===== config.mk =====
export PLATFORM = asap7
export DESIGN_NAME = arbiter_1_to_n_response_cache
export DESIGN_NICKNAME = d
export VERILOG_FILES = /design/src/rtl/global_package.sv /design/src/rtl/xpm_fifo_sync_wrapper.sv /design/src/rtl/arbiter_1_to_n_response_cache.sv
export SDC_FILE = /design/constraint.sdc
export NUM_CORES = 2
export LEC_CHECK = 0
export ABC_AREA = 1
export BUFFER_PORTS_ARGS = -buffer_cell BUFx2_ASAP7_75t_R
export CORE_MARGIN = 1
export CORE_UTILIZATION = 63
export CORNER = TC
export CTS_CLUSTER_DIAMETER = 5
export DETAILED_ROUTE_END_ITERATION = 7
export GPL_TIMING_DRIVEN = 1
export PLACE_DENSITY_LB_ADDON = 0.3
export SETUP_SLACK_MARGIN = 20.0
export SYNTH_ARGS = -nofsm -noshare
export SYNTH_HDL_FRONTEND = slang
export SYNTH_SLANG_ARGS = --single-unit

===== constraint.sdc =====
# times in ps, capacitances in fF
create_clock -name ap_clk -period 790 [get_ports ap_clk]
set_clock_uncertainty 5 [all_clocks]
set_input_delay 118.5 -clock ap_clk [delete_from_list [all_inputs] [get_ports ap_clk]]
set_output_delay 118.5 -clock ap_clk [all_outputs]
set_load 10 [all_outputs]

===== src/rtl/global_package.sv =====
// Shared cache/requestor types and mapping helpers for the response return path.
package global_package;
    localparam int ID_REQUESTOR_W = 8;
    localparam int ADDR_W         = 32;
    localparam int DATA_W         = 32;

    typedef struct packed {
        logic valid;
    } KernelDescriptor;

    typedef struct packed {
        logic [ID_REQUESTOR_W-1:0] id_requestor;
        logic [ADDR_W-1:0]         address;
    } CacheMeta;

    typedef struct packed {
        CacheMeta          meta;
        logic [DATA_W-1:0] data;
    } CacheResponsePayload;

    typedef struct packed {
        logic                valid;
        CacheResponsePayload payload;
    } CacheResponse;

    typedef struct packed {
        logic [ID_REQUESTOR_W-1:0] id_requestor;
        logic [ADDR_W-1:0]         address;
    } MemoryPacketMeta;

    typedef struct packed {
        MemoryPacketMeta   meta;
        logic [DATA_W-1:0] data;
    } MemoryPacketPayload;

    typedef struct packed {
        logic               valid;
        MemoryPacketPayload payload;
    } MemoryPacket;

    typedef struct packed {
        logic rd_en;
    } FIFOStateSignalsInput;

    typedef struct packed {
        logic empty;
        logic prog_full;
    } FIFOStateSignalsOutput;

    typedef struct packed {
        logic rd_en;
        logic wr_en;
    } FIFOStateSignalsInputInternal;

    typedef struct packed {
        logic full;
        logic empty;
        logic prog_full;
        logic valid;
        logic wr_rst_busy;
        logic rd_rst_busy;
    } FIFOStateSignalsOutInternal;

    function automatic MemoryPacketPayload map_CacheResponse_to_MemoryPacket(input CacheResponsePayload p);
        MemoryPacketPayload m;
        m.meta.id_requestor = p.meta.id_requestor;
        m.meta.address      = p.meta.address;
        m.data              = p.data;
        return m;
    endfunction

    // A FIFO still in its reset window reads as empty to the requestor.
    function automatic FIFOStateSignalsOutput map_internal_fifo_signals_to_output(input FIFOStateSignalsOutInternal s);
        FIFOStateSignalsOutput o;
        o.empty     = s.empty | s.wr_rst_busy | s.rd_rst_busy;
        o.prog_full = s.prog_full | s.full;
        return o;
    endfunction
endpackage


===== src/rtl/xpm_fifo_sync_wrapper.sv =====
// Synchronous FIFO with registered read data, prog_full and a post-reset busy window.
module xpm_fifo_sync_wrapper
    import global_package::*;
#(
    parameter int DEPTH           = 16,
    parameter int WIDTH           = 32,
    parameter int PROG_THRESH     = 12,
    parameter int RST_BUSY_CYCLES = 2
) (
    input  logic                         clk,
    input  logic                         srst,
    input  logic [WIDTH-1:0]             din,
    input  FIFOStateSignalsInputInternal signals_in,
    output logic [WIDTH-1:0]             dout,
    output FIFOStateSignalsOutInternal   signals_out
);
    localparam int AW     = $clog2(DEPTH);
    localparam int BUSY_W = $clog2(RST_BUSY_CYCLES + 1);

    logic [WIDTH-1:0]  mem [DEPTH];
    logic [AW-1:0]     wr_ptr, rd_ptr;
    logic [AW:0]       count, count_next;
    logic [BUSY_W-1:0] busy_cnt;
    logic              busy, push, pop, full;
    logic              empty_q, prog_full_q, valid_q;

    assign full       = (count == (AW+1)'(DEPTH));
    assign push       = signals_in.wr_en & ~busy & ~full;
    assign pop        = signals_in.rd_en & ~busy & ~empty_q;
    assign count_next = count + (AW+1)'(push) - (AW+1)'(pop);

    always_ff @(posedge clk or posedge srst) begin
        if (srst) begin
            busy        <= 1'b1;
            busy_cnt    <= '0;
            wr_ptr      <= '0;
            rd_ptr      <= '0;
            count       <= '0;
            empty_q     <= 1'b1;
            prog_full_q <= 1'b0;
            valid_q     <= 1'b0;
            dout        <= '0;
        end else begin
            if (busy) begin
                busy_cnt <= busy_cnt + BUSY_W'(1);
                if (busy_cnt == BUSY_W'(RST_BUSY_CYCLES - 1)) busy <= 1'b0;
            end
            if (push) wr_ptr <= wr_ptr + AW'(1);
            if (pop) begin
                rd_ptr <= rd_ptr + AW'(1);
                dout   <= mem[rd_ptr];
            end
            valid_q     <= pop;
            count       <= count_next;
            // The entry written this cycle becomes readable one cycle later.
            empty_q     <= ((count_next - (AW+1)'(push)) == '0);
            prog_full_q <= (count_next >= (AW+1)'(PROG_THRESH));
        end
    end

    always_ff @(posedge clk) begin
        if (push) mem[wr_ptr] <= din;
    end

    assign signals_out.full        = full;
    assign signals_out.empty       = empty_q;
    assign signals_out.prog_full   = prog_full_q;
    assign signals_out.valid       = valid_q;
    assign signals_out.wr_rst_busy = busy;
    assign signals_out.rd_rst_busy = busy;
endmodule


===== src/rtl/arbiter_1_to_n_response_cache.sv =====
// Demultiplexes cache responses by requestor ID into per-requestor FIFOs.
// Optional saturating drop counter: define ARBITER_RESPONSE_DROP_COUNT_EN.
module arbiter_1_to_n_response_cache
    import global_package::*;
#(
    parameter int NUM_MEMORY_REQUESTOR = 2,
    parameter int FIFO_RESPONSE_DEPTH  = 16,
    parameter int PROG_THRESH          = 12
) (
    input  logic                                             ap_clk,
    input  logic                                             ap_rst_n,
    input  KernelDescriptor                                  descriptor_in,
    input  CacheResponse                                     response_in,
    input  FIFOStateSignalsInput  [NUM_MEMORY_REQUESTOR-1:0] fifo_response_signals_in,
    output FIFOStateSignalsOutput [NUM_MEMORY_REQUESTOR-1:0] fifo_response_signals_out,
    output MemoryPacket           [NUM_MEMORY_REQUESTOR-1:0] response_out,
    output logic                                             cache_ready_out,
    output logic [15:0]                                      dropped_count_out,
    output logic                                             fifo_setup_signal
);
    localparam int N        = NUM_MEMORY_REQUESTOR;
    localparam int ID_SEL_W = (N > 1) ? $clog2(N) : 1;

    logic [1:0]          rst_sync;
    logic                fifo_srst;
    KernelDescriptor     descriptor_reg;
    logic                s1_valid, in_range;
    CacheResponsePayload s1_payload;
    logic [ID_SEL_W-1:0] s1_id;
    logic [N-1:0]        s2_wr_en, prog_full_vec, busy_vec;
    MemoryPacketPayload  s2_din;

    always_ff @(posedge ap_clk or negedge ap_rst_n) begin
        if (!ap_rst_n) rst_sync <= '0;
        else           rst_sync <= {rst_sync[0], 1'b1};
    end
    assign fifo_srst = ~rst_sync[1];

    always_ff @(posedge ap_clk or negedge ap_rst_n) begin
        if (!ap_rst_n) begin
            descriptor_reg <= '0;
            s1_valid       <= 1'b0;
            s2_wr_en       <= '0;
        end else begin
            if (descriptor_in.valid) descriptor_reg <= descriptor_in;
            s1_valid <= response_in.valid & descriptor_reg.valid;
            s2_wr_en <= (s1_valid && in_range) ? (N'(1) << s1_id) : '0;
        end
    end

    always_ff @(posedge ap_clk) begin
        s1_payload <= response_in.payload;
        s2_din     <= map_CacheResponse_to_MemoryPacket(s1_payload);
    end

    // Range test uses the whole ID field so aliased high IDs are dropped.
    assign in_range = (s1_payload.meta.id_requestor < ID_REQUESTOR_W'(N));
    assign s1_id    = s1_payload.meta.id_requestor[ID_SEL_W-1:0];

`ifdef ARBITER_RESPONSE_DROP_COUNT_EN
    logic        drop;
    logic [15:0] drop_count;
    assign drop = s1_valid & ~in_range;
    always_ff @(posedge ap_clk or negedge ap_rst_n) begin
        if (!ap_rst_n)                             drop_count <= '0;
        else if (drop && drop_count != 16'hFFFF)   drop_count <= drop_count + 16'd1;
    end
    assign dropped_count_out = drop_count;
    a_drop_seen: assert property (@(posedge ap_clk) disable iff (!ap_rst_n) !drop)
        else $warning("response dropped: requestor id out of range");
`else
    assign dropped_count_out = '0;
`endif

    for (genvar i = 0; i < N; i++) begin : g_req
        FIFOStateSignalsInputInternal fifo_in;
        FIFOStateSignalsOutInternal   fifo_out;
        MemoryPacketPayload           fifo_dout;
        MemoryPacket                  resp_q;

        assign fifo_in.wr_en = s2_wr_en[i] & ~fifo_out.full;
        assign fifo_in.rd_en = fifo_response_signals_in[i].rd_en & ~fifo_out.empty;

        xpm_fifo_sync_wrapper #(
            .DEPTH       (FIFO_RESPONSE_DEPTH),
            .WIDTH       ($bits(MemoryPacketPayload)),
            .PROG_THRESH (PROG_THRESH)
        ) u_fifo (
            .clk         (ap_clk),
            .srst        (fifo_srst),
            .din         (s2_din),
            .signals_in  (fifo_in),
            .dout        (fifo_dout),
            .signals_out (fifo_out)
        );

        always_ff @(posedge ap_clk or negedge ap_rst_n) begin
            if (!ap_rst_n) resp_q <= '0;
            else           resp_q <= '{valid: fifo_out.valid, payload: fifo_dout};
        end

        assign response_out[i]              = resp_q;
        assign fifo_response_signals_out[i] = map_internal_fifo_signals_to_output(fifo_out);
        assign prog_full_vec[i]             = fifo_out.prog_full;
        assign busy_vec[i]                  = fifo_out.wr_rst_busy | fifo_out.rd_rst_busy;

        a_no_full_write: assert property (@(posedge ap_clk) disable iff (!ap_rst_n)
            !(s2_wr_en[i] && fifo_out.full))
            else $error("write to full response FIFO %0d", i);
    end

    always_ff @(posedge ap_clk or negedge ap_rst_n) begin
        if (!ap_rst_n) begin
            fifo_setup_signal <= 1'b1;
            cache_ready_out   <= 1'b0;
        end else begin
            fifo_setup_signal <= |busy_vec;
            cache_ready_out   <= ~|prog_full_vec & ~|busy_vec;
        end
    end
endmodule


==> out/metrics.cfg <==
[route]
via_per_inst=8.44
route.m4.wl_mm=5.54
detail-route-antenna-nets=0
routed_wl_mm=40.0
drt_pass1_iterations=6
m3_length_mm=19.5
drtIter0Drc=2707
wl_m2_mm=14.1
remaining_drc_errors=0
vias=116792
wl_per_cell_um=2.89

[timing]
min_period_ps=564
rsz0062_at_grt=false
tns_ps=0
fin_hold_ws_ps=23.8
max_slew_margin_pct=0.144
clock.fmax_ghz=1.77
setup_viol=0
hold_viol=0
slew_viol_final=0
fin_crit_sh_pct=71.3
worst_pin_slew_ps=320

[power_and_ir_drop]
power.density_mw_per_mm2=8450
pwr-share-comb_pct=30.0
pwr-share-seq_pct=28.9
internal_power_w=0.0112
power.leakage_nw=1850
power_frac_clock_pct=41.2
switchingPower_w=0.00521
switching_share_pct=31.7
vdd_ir_drop_max_uv=7740

[worst_setup_path]
required_ps=881
path_cells=BUFx3 -> BUFx3 -> BUFx3 -> AO21x1 -> AO221x1 -> AOI21x1 -> AOI22x1
crit_top_cell=BUFx3
crit_fanout=68
arrival_ps=655
crit_path_end_kind=register
critical_path_class=register to register
crit_family=buffers and inverters
critPathLaunchType=register
path_buf_inv=3
cp_slowest_cell=BUFx3
cp_slowest_stage_delay_ps=115

[cts]
cts_setup_buffers=0
cts_buffer_depth=4
clock_latency_ps=133
cts_tree=done
h-tree-depth=5
clock-root-buffer=BUFx16f
cts_inserted_buffers=313
clock_sink_count=2784
clk_pin_slew_ps=12

[synth]
netlist_area_mm2=0.00176
synthCells=12856
ys_ff_latch=2784
synth-seq-area-share_pct=47.8
netlist-cell-type-count=36
synth_ff_type=DFFHQNx1
synthArstFlopShare_pct=12.1
synth.avg_cell_area_um2=0.137
synth_warnings=1

[final_layout]
layout.nets=13057
largest_reg_flops=2304
layout.cells.most_common=DFFHQNx1
antennaDiodeCount=0
regMostFlops=g_req.u_fifo.mem
drive_gt1_share_pct=24.2
final_cell_mix=DFFHQNx1 (2,448), NAND2x1 (2,027), AO21x1 (1,893)
area_growth_pct=10.5

[global_routing]
grt_max_degree=179
gr-usage-all-layers_pct=15.4
grt.overflow.total=0
grt_pass1_vias=105606
grt_pass1_wl_mm=59.9

[placement]
dp_hpwl_mm=22.7
port_buffers=229
gp_congestion=0.574

[hold_path]
hold_class=input port to register

[floorplan]
die-area_mm2=0.00301
coreArea_mm2=0.00278
initial_core_util_pct=63.3
core.rowCount=195
io-pin-count=246
die_h_um=54.8
fp.dieW_um=54.8

[status]
outcome=finished clean

[job]
drv_cap=0

[path summary, 6_finish.rpt]
check	startpoint	slack, ps	depth (start not counted)	end
setup / recovery	g_req[1].u_fifo.rd_ptr[0]	226	7	g_req[1].u_fifo.dout[0]
setup reg to reg	g_req[1].u_fifo.rd_ptr[0]	226	7	g_req[1].u_fifo.dout[0]
min in group asynchronous	ap_rst_n	28	3	response_out[30]
hold reg to reg	s1_payload[2]	32	1	s2_din[2]
max in group asynchronous	rst_sync[1]	515	2	g_req[1].u_fifo.dout[18]
hold / removal	response_in[41]	24	3	s1_payload[41]
[what timing repair did]
| item | in CTS | in global routing |
|---|---|---|
| hold buffers | 214 | 0 |
| hold endpoints to repair | 109 | 0 |
| resized for setup | 0 | 0 |
| endpoints found under the setup margin | 0 | 0 |
[metal layers]
| layer | part of all wire [%] | global-route usage [%] | up-vias |
|---|---|---|---|
| M2 | 35 | 37.7 | 65148 |
| M1 | - | - | 42418 |
| M4 | 14 | 3.44 | 813 |
| M5 | 2.1 | 2.33 | 6 |
| M7 | 0 | 0 | - |
| M3 | 49 | 31.8 | 8407 |
| M6 | 0.028 | 0 | 0 |
[worst register-to-register path, stage delays in order (launching register included)]
cell         delay (ps)
DFFASRHQNx1          80
BUFx3                67
BUFx3               168
BUFx3               103
AO21x1               48
AO221x1              29
AOI21x1              15
AOI22x1              21
[synth_stat cells, types with 2 or more instances]
| cell type | number | area share, % |
|---|---|---|
| DFFHQNx1 | 2448 | 41 |
| OA211x2 | 25 | 0.17 |
| DFFASRHQNx1 | 336 | 7.2 |
| AND2x2 | 13 | 0.065 |
| OR2x2 | 2 | 0.0099 |
| OA21x2 | 1865 | 11 |
| INVx2 | 2 | 0.0066 |
| BUFx4 | 12 | 0.070 |
| BUFx6f | 75 | 0.62 |
| BUFx2 | 793 | 3.3 |
| NOR3x1 | 3 | 0.027 |
| XOR2x2 | 28 | 0.26 |
| OR3x1 | 37 | 0.18 |
| NAND3x1 | 3 | 0.027 |
| BUFx4f | 5 | 0.033 |
| BUFx3 | 324 | 1.6 |
| AOI22x1 | 100 | 0.83 |
| AOI21x1 | 556 | 3.7 |
| NOR2x2 | 2 | 0.017 |
| OAI21x1 | 286 | 1.9 |
| AND3x1 | 56 | 0.28 |
| AO21x1 | 1893 | 9.4 |
| AOI221x1 | 115 | 1.3 |
| NAND2x2 | 18 | 0.15 |
| NOR2x1 | 639 | 3.2 |
| AO221x1 | 199 | 1.6 |
| INVx1 | 986 | 2.5 |
| NAND2x1 | 2027 | 10 |
[power groups by stage]
stage	Clock, W	Sequential [W]	Combinational [W]
after detailed placement	0	0.00485	0.00480
after global placement	0	0.00485	0.00477
final	0.00677	0.00475	0.00493
after CTS	0.00677	0.00475	0.00484
after floorplan	0	0.00479	0.00419
after global routing	0.00693	0.00475	0.00508
[final cells by class]
type / count / area, µm²
flip-flops and latches: 2784 / 841
fillers: 12545 / 836
multi-input cells: 7872 / 776
clock buffers: 413 / 157
repair buffers: 666 / 59.5
inverters: 988 / 43.7
clock inverters: 167 / 34.4
well taps: 587 / 17.1
tie cells: 353 / 15.4
[kinds of logic (layout without fill, tap and decap cells)]
group / Yosys count / in the layout / synth area share [%]
buf+inv: 2198 / 2234 / 8.08
other cells: 2 / 353 / 0.00497
fa+ha+maj: 1 / 1 / 0.0116
xor+xnor: 28 / 28 / 0.255
simple gates: 2804 / 2804 / 14.0
compound gates: 5039 / 5039 / 29.8
flops: 2784 / 2784 / 47.8
[metrics by stage]
step	utilization (%)	cell area, µm²	worst slack [ps]	cells	total power, W
global placement	62.4	1740	261	13033	0.00962
finish	69.9	1940	226	13830	0.0164
floorplan	-	1770	31.9	13207	0.00897
detailed placement	62.4	1740	258	13033	0.00965
CTS	69.9	1940	252	13827	0.0164
global route	69.9	1940	225	13830	0.0168
(Power assumes the default switching activity.)
